`src/rtl/mem_copy_engine_pkg.sv`:
```
// Shared definitions for the memory copy/fill engine: default bus widths,
// maximum transfer length and the controller state encoding.
package mem_copy_engine_pkg;

  localparam int DEF_ADDR_W = 9;
  localparam int DEF_DATA_W = 16;
  localparam int MAX_LEN    = 512;

  typedef enum logic [2:0] {
    ST_IDLE  = 3'd0,
    ST_READ  = 3'd1,
    ST_WRITE = 3'd2,
    ST_FILL  = 3'd3,
    ST_DONE  = 3'd4
  } state_t;

endpackage

```
`src/rtl/mem_copy_engine_if.sv`:
```
// Control and RAM-port bundle of the copy engine. The master side is the
// engine itself; the slave side is the CPU control plus the RAM responder.
interface mem_copy_engine_if
  import mem_copy_engine_pkg::*;
#(
  parameter int ADDR_W = DEF_ADDR_W,
  parameter int DATA_W = DEF_DATA_W
);

  logic              start;
  logic              mode;
  logic [ADDR_W-1:0] src;
  logic [ADDR_W-1:0] dst;
  logic [ADDR_W:0]   len;
  logic [DATA_W-1:0] fill_val;
  logic [DATA_W-1:0] mem_rdata;
  logic [ADDR_W-1:0] mem_addr;
  logic [DATA_W-1:0] mem_data;
  logic              mem_load;
  logic              busy;
  logic              done;
  logic [ADDR_W:0]   count;

  modport master (
    input  start, mode, src, dst, len, fill_val, mem_rdata,
    output mem_addr, mem_data, mem_load, busy, done, count
  );

  modport slave (
    output start, mode, src, dst, len, fill_val, mem_rdata,
    input  mem_addr, mem_data, mem_load, busy, done, count
  );

endinterface

```
`src/rtl/mem_copy_engine_ptr_step.sv`:
```
// ptr_step unit: wrap-around increment (dir=0) or decrement (dir=1) of a
// word address. Natural ADDR_W-bit overflow gives the modulo-512 behaviour.
module mem_copy_engine_ptr_step #(
  parameter int ADDR_W = 9
) (
  input  logic [ADDR_W-1:0] ptr,
  input  logic              dir,
  output logic [ADDR_W-1:0] nxt
);

  // Single adder/subtractor selected by direction.
  always_comb begin
    nxt = dir ? (ptr - ADDR_W'(1)) : (ptr + ADDR_W'(1));
  end

endmodule

```
`src/rtl/mem_copy_engine.sv`:
```
// Block copy (memmove ordering) / block fill bus master for the main RAM.
// Copy alternates READ and WRITE cycles through a one-word holding register;
// fill writes one word per cycle. Bus outputs depend only on registered state.
module mem_copy_engine
  import mem_copy_engine_pkg::*;
#(
  parameter int ADDR_W = DEF_ADDR_W,
  parameter int DATA_W = DEF_DATA_W
) (
  input  logic              clk,
  input  logic              rst_n,
  mem_copy_engine_if.master bus
);

  localparam logic [ADDR_W:0] LEN_MAX = {1'b1, {ADDR_W{1'b0}}};

  // Saturate the requested word count to the RAM size.
  function automatic logic [ADDR_W:0] clamp_len(input logic [ADDR_W:0] l);
    return (l > LEN_MAX) ? LEN_MAX : l;
  endfunction

  state_t            state, state_nxt;
  logic              desc_q;
  logic [ADDR_W:0]   len_q;
  logic [ADDR_W:0]   count_q;
  logic [ADDR_W:0]   count_inc;
  logic [DATA_W-1:0] fill_q;
  logic [DATA_W-1:0] data_reg;
  logic [ADDR_W-1:0] src_ptr, dst_ptr;
  logic [ADDR_W-1:0] src_step, dst_step;
  logic [ADDR_W:0]   len_c;
  logic              desc_c;
  logic [ADDR_W-1:0] src_init, dst_init;
  logic              accept;
  logic              last;

  assign accept    = (state == ST_IDLE) && bus.start;
  assign len_c     = clamp_len(bus.len);
  // Copy runs backwards only when the destination lies above the source,
  // so an overlapping tail is read before it is overwritten.
  assign desc_c    = !bus.mode && (bus.dst > bus.src);
  assign src_init  = desc_c ? (bus.src + len_c[ADDR_W-1:0] - ADDR_W'(1)) : bus.src;
  assign dst_init  = desc_c ? (bus.dst + len_c[ADDR_W-1:0] - ADDR_W'(1)) : bus.dst;
  assign count_inc = count_q + (ADDR_W+1)'(1);
  assign last      = (count_inc == len_q);

  mem_copy_engine_ptr_step #(.ADDR_W(ADDR_W)) u_src_step (
    .ptr (src_ptr),
    .dir (desc_q),
    .nxt (src_step)
  );

  mem_copy_engine_ptr_step #(.ADDR_W(ADDR_W)) u_dst_step (
    .ptr (dst_ptr),
    .dir (desc_q),
    .nxt (dst_step)
  );

  // Controller state and word counter; the only registers needing reset.
  always_ff @(posedge clk or negedge rst_n) begin
    if (!rst_n) begin
      state   <= ST_IDLE;
      count_q <= '0;
    end else begin
      state <= state_nxt;
      if (accept) begin
        count_q <= '0;
      end else if (state == ST_WRITE || state == ST_FILL) begin
        count_q <= count_inc;
      end
    end
  end

  // Operand latches, pointers and the copy holding register.
  always_ff @(posedge clk) begin
    if (accept) begin
      desc_q  <= desc_c;
      len_q   <= len_c;
      fill_q  <= bus.fill_val;
      src_ptr <= src_init;
      dst_ptr <= dst_init;
    end
    if (state == ST_READ) begin
      data_reg <= bus.mem_rdata;
    end
    if (state == ST_WRITE) begin
      src_ptr <= src_step;
      dst_ptr <= dst_step;
    end
    if (state == ST_FILL) begin
      dst_ptr <= dst_step;
    end
  end

  // Next-state decode.
  always_comb begin
    state_nxt = state;
    unique case (state)
      ST_IDLE: begin
        if (bus.start) begin
          if (len_c == '0)   state_nxt = ST_DONE;
          else if (bus.mode) state_nxt = ST_FILL;
          else               state_nxt = ST_READ;
        end
      end
      ST_READ:  state_nxt = ST_WRITE;
      ST_WRITE: state_nxt = last ? ST_DONE : ST_READ;
      ST_FILL:  state_nxt = last ? ST_DONE : ST_FILL;
      ST_DONE:  state_nxt = ST_IDLE;
      default:  state_nxt = ST_IDLE;
    endcase
  end

  // Bus and status outputs, decoded from registered state only.
  always_comb begin
    bus.mem_addr = '0;
    bus.mem_data = '0;
    bus.mem_load = 1'b0;
    bus.busy     = 1'b0;
    bus.done     = 1'b0;
    unique case (state)
      ST_READ: begin
        bus.mem_addr = src_ptr;
        bus.busy     = 1'b1;
      end
      ST_WRITE: begin
        bus.mem_addr = dst_ptr;
        bus.mem_data = data_reg;
        bus.mem_load = 1'b1;
        bus.busy     = 1'b1;
      end
      ST_FILL: begin
        bus.mem_addr = dst_ptr;
        bus.mem_data = fill_q;
        bus.mem_load = 1'b1;
        bus.busy     = 1'b1;
      end
      ST_DONE: begin
        bus.done = 1'b1;
      end
      default: ;
    endcase
  end

  assign bus.count = count_q;

endmodule
```
`src/flat_wrapper.sv`:
```
// flat-port wrapper written by rule: the top's interface ports become plain ports
module mem_copy_engine_flat import mem_copy_engine_pkg::*;
#(
  parameter int ADDR_W = DEF_ADDR_W,
  parameter int DATA_W = DEF_DATA_W
)
  (clk, rst_n, bus_start, bus_mode, bus_src, bus_dst, bus_len, bus_fill_val, bus_mem_rdata, bus_mem_addr, bus_mem_data, bus_mem_load, bus_busy, bus_done, bus_count);
  mem_copy_engine_if #(.ADDR_W(ADDR_W), .DATA_W(DATA_W)) bus_i ();
  input  logic clk;
  input  logic rst_n;
  input wire logic [$bits(bus_i.start)-1:0] bus_start;
  input wire logic [$bits(bus_i.mode)-1:0] bus_mode;
  input wire logic [$bits(bus_i.src)-1:0] bus_src;
  input wire logic [$bits(bus_i.dst)-1:0] bus_dst;
  input wire logic [$bits(bus_i.len)-1:0] bus_len;
  input wire logic [$bits(bus_i.fill_val)-1:0] bus_fill_val;
  input wire logic [$bits(bus_i.mem_rdata)-1:0] bus_mem_rdata;
  output wire logic [$bits(bus_i.mem_addr)-1:0] bus_mem_addr;
  output wire logic [$bits(bus_i.mem_data)-1:0] bus_mem_data;
  output wire logic [$bits(bus_i.mem_load)-1:0] bus_mem_load;
  output wire logic [$bits(bus_i.busy)-1:0] bus_busy;
  output wire logic [$bits(bus_i.done)-1:0] bus_done;
  output wire logic [$bits(bus_i.count)-1:0] bus_count;
  assign bus_i.start = bus_start;
  assign bus_i.mode = bus_mode;
  assign bus_i.src = bus_src;
  assign bus_i.dst = bus_dst;
  assign bus_i.len = bus_len;
  assign bus_i.fill_val = bus_fill_val;
  assign bus_i.mem_rdata = bus_mem_rdata;
  assign bus_mem_addr = bus_i.mem_addr;
  assign bus_mem_data = bus_i.mem_data;
  assign bus_mem_load = bus_i.mem_load;
  assign bus_busy = bus_i.busy;
  assign bus_done = bus_i.done;
  assign bus_count = bus_i.count;
  mem_copy_engine #(.ADDR_W(ADDR_W), .DATA_W(DATA_W)) u_core (.clk(clk), .rst_n(rst_n), .bus(bus_i));
endmodule
```
`config.mk`:
```
export PLATFORM = ihp-sg13g2
export DESIGN_NAME = mem_copy_engine_flat
export DESIGN_NICKNAME = d
export VERILOG_FILES = /design/src/rtl/mem_copy_engine_pkg.sv /design/src/rtl/mem_copy_engine_if.sv /design/src/rtl/mem_copy_engine_ptr_step.sv /design/src/rtl/mem_copy_engine.sv /design/src/flat_wrapper.sv
export SDC_FILE = /design/constraint.sdc
export NUM_CORES = 1
export LEC_CHECK = 0
export BUFFER_PORTS_ARGS = -buffer_cell sg13g2_buf_2
export CORE_MARGIN = 20
export CORE_UTILIZATION = 60
export CTS_BUF_LIST = sg13g2_buf_2 sg13g2_buf_4 sg13g2_buf_8
export DETAILED_ROUTE_END_ITERATION = 8
export MAX_ROUTING_LAYER = Metal4
export PLACE_DENSITY = 0.95
export SETUP_SLACK_MARGIN = 0.3
export SLEW_MARGIN = 15
export SYNTH_ARGS = -nofsm -noshare
export SYNTH_HDL_FRONTEND = slang
export SYNTH_SLANG_ARGS = --single-unit
```
`constraint.sdc`:
```
create_clock -name clk -period 1.8 [get_ports clk]
set_input_delay 0.18 -clock clk [delete_from_list [all_inputs] [get_ports clk]]
set_output_delay 0.18 -clock clk [all_outputs]
set_load 0.01 [all_outputs]
```
* After elaboration in Yosys (flattened, before gate mapping)
Index checks and enable logic that the tools add are counted.
Operators by class: add/subtract/negate cells 9, magnitude comparators 2, equal/unequal tests 6, muxes and demuxes 23, reductions and logical operators 11
Operator list (number):
- 9-bit 2-to-1 mux | 9
- 9-bit by 1-bit subtractor with 9-bit output (second input constant) | 4
- 16-bit case mux with 2 select lines | 1
- 10-bit 2-to-1 mux | 3
- 9-bit by 1-bit adder with 9-bit output (second input constant) | 2
- 9-bit adder | 2
- 9-bit case mux with 2 select lines | 1
- 3-bit 2-to-1 mux | 4
- 3-bit case mux with 4 select lines | 1
- 10-bit by 1-bit adder with 10-bit output (second input constant) | 1
- 10-bit equality test | 1
- 10-bit greater-than comparator (second input constant) | 1
- 10-bit logical NOT | 1
- 9-bit greater-than comparator | 1
- 3-bit by 2-bit equality test with 1-bit output (second input constant) | 2
- 2-bit nonzero test | 2
- 3-bit by 1-bit equality test with 1-bit output (second input constant) | 1
- 3-bit equality test (second input constant) | 1
- 3-bit logical NOT | 1
- 1-bit 2-to-1 mux | 3
- 3-bit nonzero test | 1
- 3-bit OR reduction | 1
- 1-bit logical AND | 2
- 2-bit 2-to-1 mux | 1
- 4 further kinds | 4
Storage, ports and cells: bits in registers 74, input port bits 64, output and inout port bits 38, word-level logic and storage cells 59

* Depth between registers and ports, before layout
Gate-level depths: netlist of run 1.
depth in word-level cells 8, mapped depth 13, depth with buffers taken out 9

* By module
Synthesis of run 1 repeated with hierarchy kept, for this count alone.
Second synthesis, totals: cells, all modules 736, area, all modules 10269.0 um2
Modules (own cells, without submodules):
- mem_copy_engine | times used 1, cells an instance 664, area an instance 9474.6 um2, seq. area each 3625.2 um2
- mem_copy_engine_ptr_step | times used 2, cells an instance 36, area an instance 397.2 um2, seq. area each 0.0 um2

* Worst setup path after synthesis of run 1
OpenSTA, ideal clock, no wires.
path kind input port to flip-flop, start point input bus_dst[0], end point register u_core.dst_ptr[4], setup time 0.122 ns, arrival time 1.463 ns, data required time 1.678 ns, path slack 0.215 ns, stages on the path 12, path buffers 3, cell sequence buf_16 nor2b_2 o21ai_1 nand4_1 nand4_1 a221oi_1 and4_1 or3_1 buf_8 buf_16 and4_1 nor4_2
On the way: cells in the longest elaborated chain, start to end 6, elaborated cells between the ends (all ways) 8, those cells by class add/sub (2); order compare (1); mux (4); reduce/logical (1)
Ends and longest elaborated chain:
- from (decl) | line flat_wrapper.sv:14 | input wire logic [$bits(bus_i.dst)-1:0] bus_dst;
- 9-bit adder or 9-bit greater-than comparator (tied branches) | line mem_copy_engine.sv:43, mem_copy_engine.sv:41
- 9-bit by 1-bit subtractor with 9-bit output or 1-bit logical AND (tied branches) | line mem_copy_engine.sv:43, mem_copy_engine.sv:41
- 9-bit 2-to-1 mux (*) | line mem_copy_engine.sv:43 | assign dst_init = desc_c ? (bus.dst + len_c[ADDR_W-1:0] - ADDR_W'(1)) : bus.dst;
- 9-bit 2-to-1 mux (*) | line mem_copy_engine.sv:76 | if (accept) begin
- 9-bit 2-to-1 mux (*) | line mem_copy_engine.sv:86 | if (state == ST_WRITE) begin
- 9-bit 2-to-1 mux (*) | line mem_copy_engine.sv:90 | if (state == ST_FILL) begin
- to (signal assigned) | line mem_copy_engine.sv:81 | dst_ptr <= dst_init;
- to (signal assigned) | line mem_copy_engine.sv:88 | dst_ptr <= dst_step;
- to (signal assigned) | line mem_copy_engine.sv:91 | dst_ptr <= dst_step;
- to (decl) | line mem_copy_engine.sv:29 | logic [ADDR_W-1:0] src_ptr, dst_ptr;
Every way passes the cells marked *; elsewhere a longest branch is shown, timed or not. The select of a mux whose other input is x is not followed. A chain may end at the register's enable or synchronous reset.

* Worst setup path in the final report of run 1
start point register u_core.count_q[1] (netlist: u_core.bus.count[1]), end point register u_core.state[0]
On the way: cells in the longest elaborated chain, start to end 4, elaborated cells between the ends (all ways) 5, those cells by class add/sub (1); eq/ne (1); mux (3)
Ends and longest elaborated chain:
- from (decl) | line mem_copy_engine.sv:25 | logic [ADDR_W:0] count_q;
- from (signal assigned) | line mem_copy_engine.sv:69 | count_q <= count_inc;
- 10-bit by 1-bit adder with 10-bit output (*) | line mem_copy_engine.sv:44 | assign count_inc = count_q + (ADDR_W+1)'(1);
- 10-bit equality test (*) | line mem_copy_engine.sv:45 | assign last = (count_inc == len_q);
- 3-bit 2-to-1 mux, on equally long branches | line mem_copy_engine.sv:108, mem_copy_engine.sv:107
- 3-bit case mux with 4 select lines (*) | line mem_copy_engine.sv:98 | unique case (state)
- to (signal assigned) | line mem_copy_engine.sv:65 | state <= state_nxt;
- to (decl) | line mem_copy_engine.sv:22 | state_t state, state_nxt;
Every way passes the cells marked *; elsewhere a longest branch is shown, timed or not.

==> results.yml, run 1 <==
die:
  rows: 35
  start_util: 0.627
  die_area_mm2: 0.0316
  tap-cell-count: 0
  ioPinCount: 102
  core_area_mm2: 0.0182
  die_w_um: 178
  die_y_um: 178
placed_design:
  io_buffers: 101
  gp_congestion: 0.621
  place_hpwl_um: 20700
global_route:
  grt_pass1_vias: 6506
  grt_use_total: 0.168
  grt_overflow: 0
  grt_pass1_wl_um: 44000
  antenna_found_initial: 0
  grt_max_degree: 17
synth:
  yosysMostFrequentCell: "nand2_1"
  syn_avg_cell_area_um2: 13.5
  yosys.area.top_type: "dfrbpq_1"
  netlist_area_mm2: 0.0114
  ys_ff_latch: 74
  yosys-top-cells-count: "109 x nand2_1, 94 x o21ai_1, 74 x dfrbpq_1"
  ys_warn_count: 1
  synthTopCellsByArea: "dfrbpq_1 32%, o21ai_1 7.5%, mux2_1 7.0%"
  netlist.area_leader.share: 0.318
  ys_seq_area_frac: 0.318
  synthCells: 843
  synth_cell_types: 39
  synth_ff_type: "dfrbpq_1"
worst_setup_path:
  cp-end-kind: "flip-flop"
  rrSetupSlack_ns: 0.25
  r2r_cells: 9
  critPathMaxFanout: 6
  cp-startpoint: "u_core.bus.count[1]$_DFFE_PN0P_"
  cp-start-kind: "flip-flop"
  worst-setup-path-type: "reg -> reg"
  required_ns: 2.02
  r2r_start: "u_core.bus.count[1]$_DFFE_PN0P_"
  r2r-end: "u_core.state[0]$_DFFE_PN0P_"
  arrival_ns: 1.77
finish:
  regArea_mm2: 0.00365
  area_growth_pct: 19.0
  layout-drive-gt1-share: 0.189
  final_nets: 1138
  multi_input_area_mm2: 0.00676
  num_antenna_cells: 0
  n_fill_cell: 772
timing:
  setup_viol: 0
  max_clock_freq_ghz: 0.645
  whs_ns: 0.0312
  worst_pin_slew_ns: 0.383
  grt_setup_unrepaired: "true"
  finalSetupTns_ns: 0
  hold_viol_final: 0
  drv_slew: 0
  fin_crit_ns: 1.55
  finClkSkew_ns: 0.00760
  drv_fanout: 1
  fin_crit_sh: 0.861
  relSlewSlack: 0.847
detailed_routing:
  wl_metal3_um: 11700
  via_per_inst: 6.80
  wl_metal4_um: 3470
  drt-total-wl_um: 30200
  drc: 0
  vias: 7391
  dr.pass1.iters: 5
  wl_per_cell_um: 27.7
  wl_metal2_um: 15000
  first_iter_violations: 671
  final_antenna_net_count: 0
pwr:
  peakVddDrop_v: 0.0123
  powerDensity_mw_per_mm2: 627
  p_leak_uw: 0.387
clock_network:
  cts_tree: "built"
  path_clk_slew_ns: 0.04
  cts_sinks: 74
  clock_latency_ns: 0.34
  h-tree-depth: 4
  cts_root_buf: "buf_4"
  cts_buffers: 17
  clk_path_buf_depth: 2
run:
  maxCapViolations: 0
hold_path:
  hold_class: "in -> reg"
  hold_start: "bus_mem_rdata[8]"
  min_to: "u_core.data_reg[8]$_DFFE_PP_"
  hold_depth: 2
outcome:
  violations: "fanout limit"
  status: "finished, violations left"
stage by stage:
stage	std cells	power (uW)	utilization	cell area, um2	setup WS (ns)
final	1087	8490	0.746	13500	0.250
after global routing	1087	8880	0.746	13500	0.157
after CTS	1056	8130	0.723	13100	0.300
after detailed placement	1008	6680	0.687	12500	0.00430
after global placement	1008	6500	0.687	12500	0.0708
after floorplan	903	5680	-	11900	0.230
cells by family (layout without fill, tap and decap cells):
group | count (synthesis) | after routing | share of synthesized area
xor+xnor | 30 | 30 | 0.0382
flops | 74 | 74 | 0.318
mux | 44 | 44 | 0.0701
simple gates | 358 | 358 | 0.283
other cells | 1 | 61 | 0.000637
compound gates | 223 | 223 | 0.194
buf+inv | 113 | 297 | 0.0954
placed cells by master (no fill, tap or decap), types with 4 or more instances in the layout:
cell type and count:
nand3_1 26, a21o_1 14, and3_1 7, nor3_2 9, dfrbpq_2 11, a21oi_1 66, buf_8 21, buf_2 128
or2_1 18, and2_1 9, nor3_1 20, a22oi_1 28, o21ai_1 94, xor2_1 11, buf_1 106, nor2b_1 12
xnor2_1 19, a221oi_1 12, nand2_1 109, buf_4 4, nor2_1 67, nor4_2 5, a21oi_2 9, nand4_1 9
nor4_1 4, nand2b_1 24, and4_1 17, mux2_1 44, dfrbpq_1 63, inv_1 33, tiehi 61, or3_1 4
worst max-delay path by stage:
stage,end,slack (ns),depth (start not counted)
floorplan,u_core.dst_ptr[4]$_DFFE_PP_,0.23,12
global placement,u_core.src_ptr[5]$_DFFE_PP_,0.07,11
detailed placement,u_core.src_ptr[5]$_DFFE_PP_,0.004,11
CTS,bus_mem_data[9],0.30,5
global route,u_core.state[0]$_DFFE_PN0P_,0.16,9
finish,u_core.state[0]$_DFFE_PN0P_,0.25,9
critical path: stages (launching register included):
cell	delay (ns)
dfrbpq_2	0.21
and4_2	0.19
and3_2	0.17
and3_2	0.17
xnor2_1	0.09
nand2_1	0.07
o21ai_1	0.16
nand3_1	0.16
a22oi_1	0.15
nor2_1	0.06
layer usage:
layer / track usage / part of all wire / vias to the layer above
Metal1: - / - / 3400
Metal3: 0.158 / 0.39 / 586
Metal4: 0.00751 / 0.11 / 0
Metal5: - / 0 / -
Metal2: 0.340 / 0.50 / 3405
final cells by class:
cell class                 instances  share of cell area
clock inverter                     6             0.00241
sequential                        74               0.269
inverter                          32              0.0141
tie                               61              0.0327
timing repair buffer             233               0.148
multi-input combinational        655               0.499
clock buffer                      26              0.0349
power breakdown:
group / internal, uW / switching (uW)
sequential: 3200 / 394
combinational: 1530 / 2080
clock: 776 / 506
total: 5510 / 2980
what timing repair did:
action | in CTS | in global routing
hold buffers | 0 | 0
pin swaps | 7 | 25
cloned | 0 | 0
resized for setup | 14 | 39
setup endpoints to repair | 15 | 51
setup buffers | 16 | 31
hold endpoints to repair | 0 | 0
Note: power is estimated with default switching activity, not from simulation.
==> run 2, diff against run 1 <==
==> constraint.sdc (replaced) <==
create_clock -name clk -period 1.8 [get_ports clk]
set_input_delay 0.09 -clock clk [delete_from_list [all_inputs] [get_ports clk]]
set_output_delay 0.09 -clock clk [all_outputs]
set_load 0.01 [all_outputs]
==> run 2 against run 1 <==
The flow still finishes with violations (fanout limit). Largest power group is now sequential cells. Critical endpoint unchanged. Critical path type unchanged. Highest routed layer unchanged. Setup slack got worse by 0.0026 ns. Non-clock buffer count increased by 19. Routed wire length increased by 4.4%. Clock power about the same.
==> results.yml, run 2 (same netlist as run 1, synthesis figures left out) <==
detailed_routing:
  final_antenna_net_count: 0
  wl_metal3_um: 11800
  wl_metal4_um: 4410
  drt-total-wl_um: 31500
  drc: 0
  wl_metal2_um: 15300
  wl_per_cell_um: 28.5
  first_iter_violations: 736
  dr.pass1.iters: 4
  via_per_inst: 6.68
  vias: 7393
timing:
  relSlewSlack: 0.850
  finalSetupTns_ns: 0
  grt_setup_unrepaired: "true"
  worst_pin_slew_ns: 0.376
  fin_crit_sh: 0.862
  finClkSkew_ns: 0.0108
  drv_fanout: 1
  fin_crit_ns: 1.55
  drv_slew: 0
  setup_viol: 0
  max_clock_freq_ghz: 0.644
  hold_viol_final: 0
  whs_ns: 0.0315
worst_setup_path:
  rrSetupSlack_ns: 0.25
  critPathMaxFanout: 4
  cp-end-kind: "flip-flop"
  cp-start-kind: "flip-flop"
  worst-setup-path-type: "reg -> reg"
  required_ns: 2.02
  arrival_ns: 1.77
clock_network:
  cts_buffers: 17
  cts_tree: "built"
  clock_latency_ns: 0.35
  path_clk_slew_ns: 0.03
  h-tree-depth: 4
  clk_path_buf_depth: 2
  cts_root_buf: "buf_4"
  cts_sinks: 74
global_route:
  busiest_layer: "Metal2"
  grt_max_degree: 17
  use_metal4: 0.0219
  grt_use_total: 0.178
  grt_pass1_vias: 6640
  metal3_usage: 0.165
  antenna_found_initial: 0
  grt_util_metal2: 0.351
  grt_pass1_wl_um: 46100
  grt_overflow: 0
die:
  core_area_mm2: 0.0182
  die_w_um: 178
  die_y_um: 178
  rows: 35
  tap-cell-count: 0
  ioPinCount: 102
  die_area_mm2: 0.0316
  start_util: 0.627
outcome:
  violations: "fanout limit"
  status: "finished, violations left"
run:
  maxCapViolations: 0
finish:
  n_fill_cell: 735
  area_growth_pct: 22.3
  multi_input_area_mm2: 0.00675
  layout-drive-gt1-share: 0.176
  final_cell_mix: "126 x buf_2, 109 x nand2_1, 96 x buf_1"
  layout_commonest_cell: "buf_2"
  fin_util: 0.767
  final_nets: 1157
  regArea_mm2: 0.00364
  num_antenna_cells: 0
pwr:
  p_leak_uw: 0.375
  peakVddDrop_v: 0.0125
  powerDensity_mw_per_mm2: 611
  finalPower_uw: 8510
placed_design:
  io_buffers: 101
  place_hpwl_um: 20100
  gp_congestion: 0.621
hold_path:
  hold_class: "in -> reg"
run 2: cell count changes in the layout (fill, tap and decap cells not counted), moves of 2 or more:
cell | previous run | this run
a21oi_1 | 66 | 70
buf_8 | 21 | 18
a21oi_2 | 9 | 5
nor3_2 | 9 | 11
dlygate4sd3_1 | 0 | 34
nor3_1 | 20 | 18
buf_1 | 106 | 96
buf_2 | 128 | 126
run 2: per-layer routing:
layer,part of all wire,vias up
Metal2,0.49,3389
Metal3,0.37,578
Metal5,0,-
Metal4,0.14,0
Metal1,-,3426
run 2: repair_timing:
action,in CTS,in global routing
gates resized for setup,9,29
setup buffers,9,23
endpoints found under the setup margin,21,49
hold buffers,34,0
pin swaps,3,17
hold endpoints to repair,38,0
gates cloned,0,0
run 2: area by class of cell:
type | instances | area share
Inverter | 32 | 0.0133
Clock buffer | 26 | 0.0340
Clock inverter | 6 | 0.00234
Sequential cell | 74 | 0.262
Timing Repair Buffer | 252 | 0.173
Tie cell | 61 | 0.0318
Multi-Input combinational cell | 655 | 0.484
run 2: where the power goes:
| part | internal, uW | switching (uW) |
|---|---|---|
| Clock | 776 | 515 |
| Combinational | 1540 | 2060 |
| Sequential | 3200 | 416 |
| Total | 5520 | 2990 |
run 2: stage by stage:
step,cell area [um2],setup WS [ns],cells
floorplan,11900,0.272,903
finish,13900,0.248,1106
CTS,13600,0.301,1083
global route,13900,0.165,1106
global placement,12500,0.0520,1008
detailed placement,12500,-0.0321,1008
run 2: final timing paths:
kind,startpoint,end,cells after the start
worst max-delay path,u_core.bus.count[1]$_DFFE_PN0P_,u_core.state[0]$_DFFE_PN0P_,9
worst min-delay path,bus_src[8],u_core.src_ptr[8]$_DFFE_PP_,3
min in group asynchronous,rst_n,u_core.bus.count[0]$_DFFE_PN0P_,2
max in group asynchronous,rst_n,u_core.state[1]$_DFFE_PN0P_,3
worst max register to register,u_core.bus.count[1]$_DFFE_PN0P_,u_core.state[0]$_DFFE_PN0P_,9
worst min register to register,u_core.len_q[2]$_DFFE_PP_,u_core.len_q[2]$_DFFE_PP_,2
run 2: worst max-delay path: stages, from the launching register on:
cell and delay, ns:
dfrbpq_2 0.20, buf_8 0.08, nand4_1 0.18, nor2_1 0.20
mux2_1 0.16, a21oi_1 0.10, nor3_2 0.18, nand3_1 0.16
a22oi_1 0.12, nor2_1 0.06
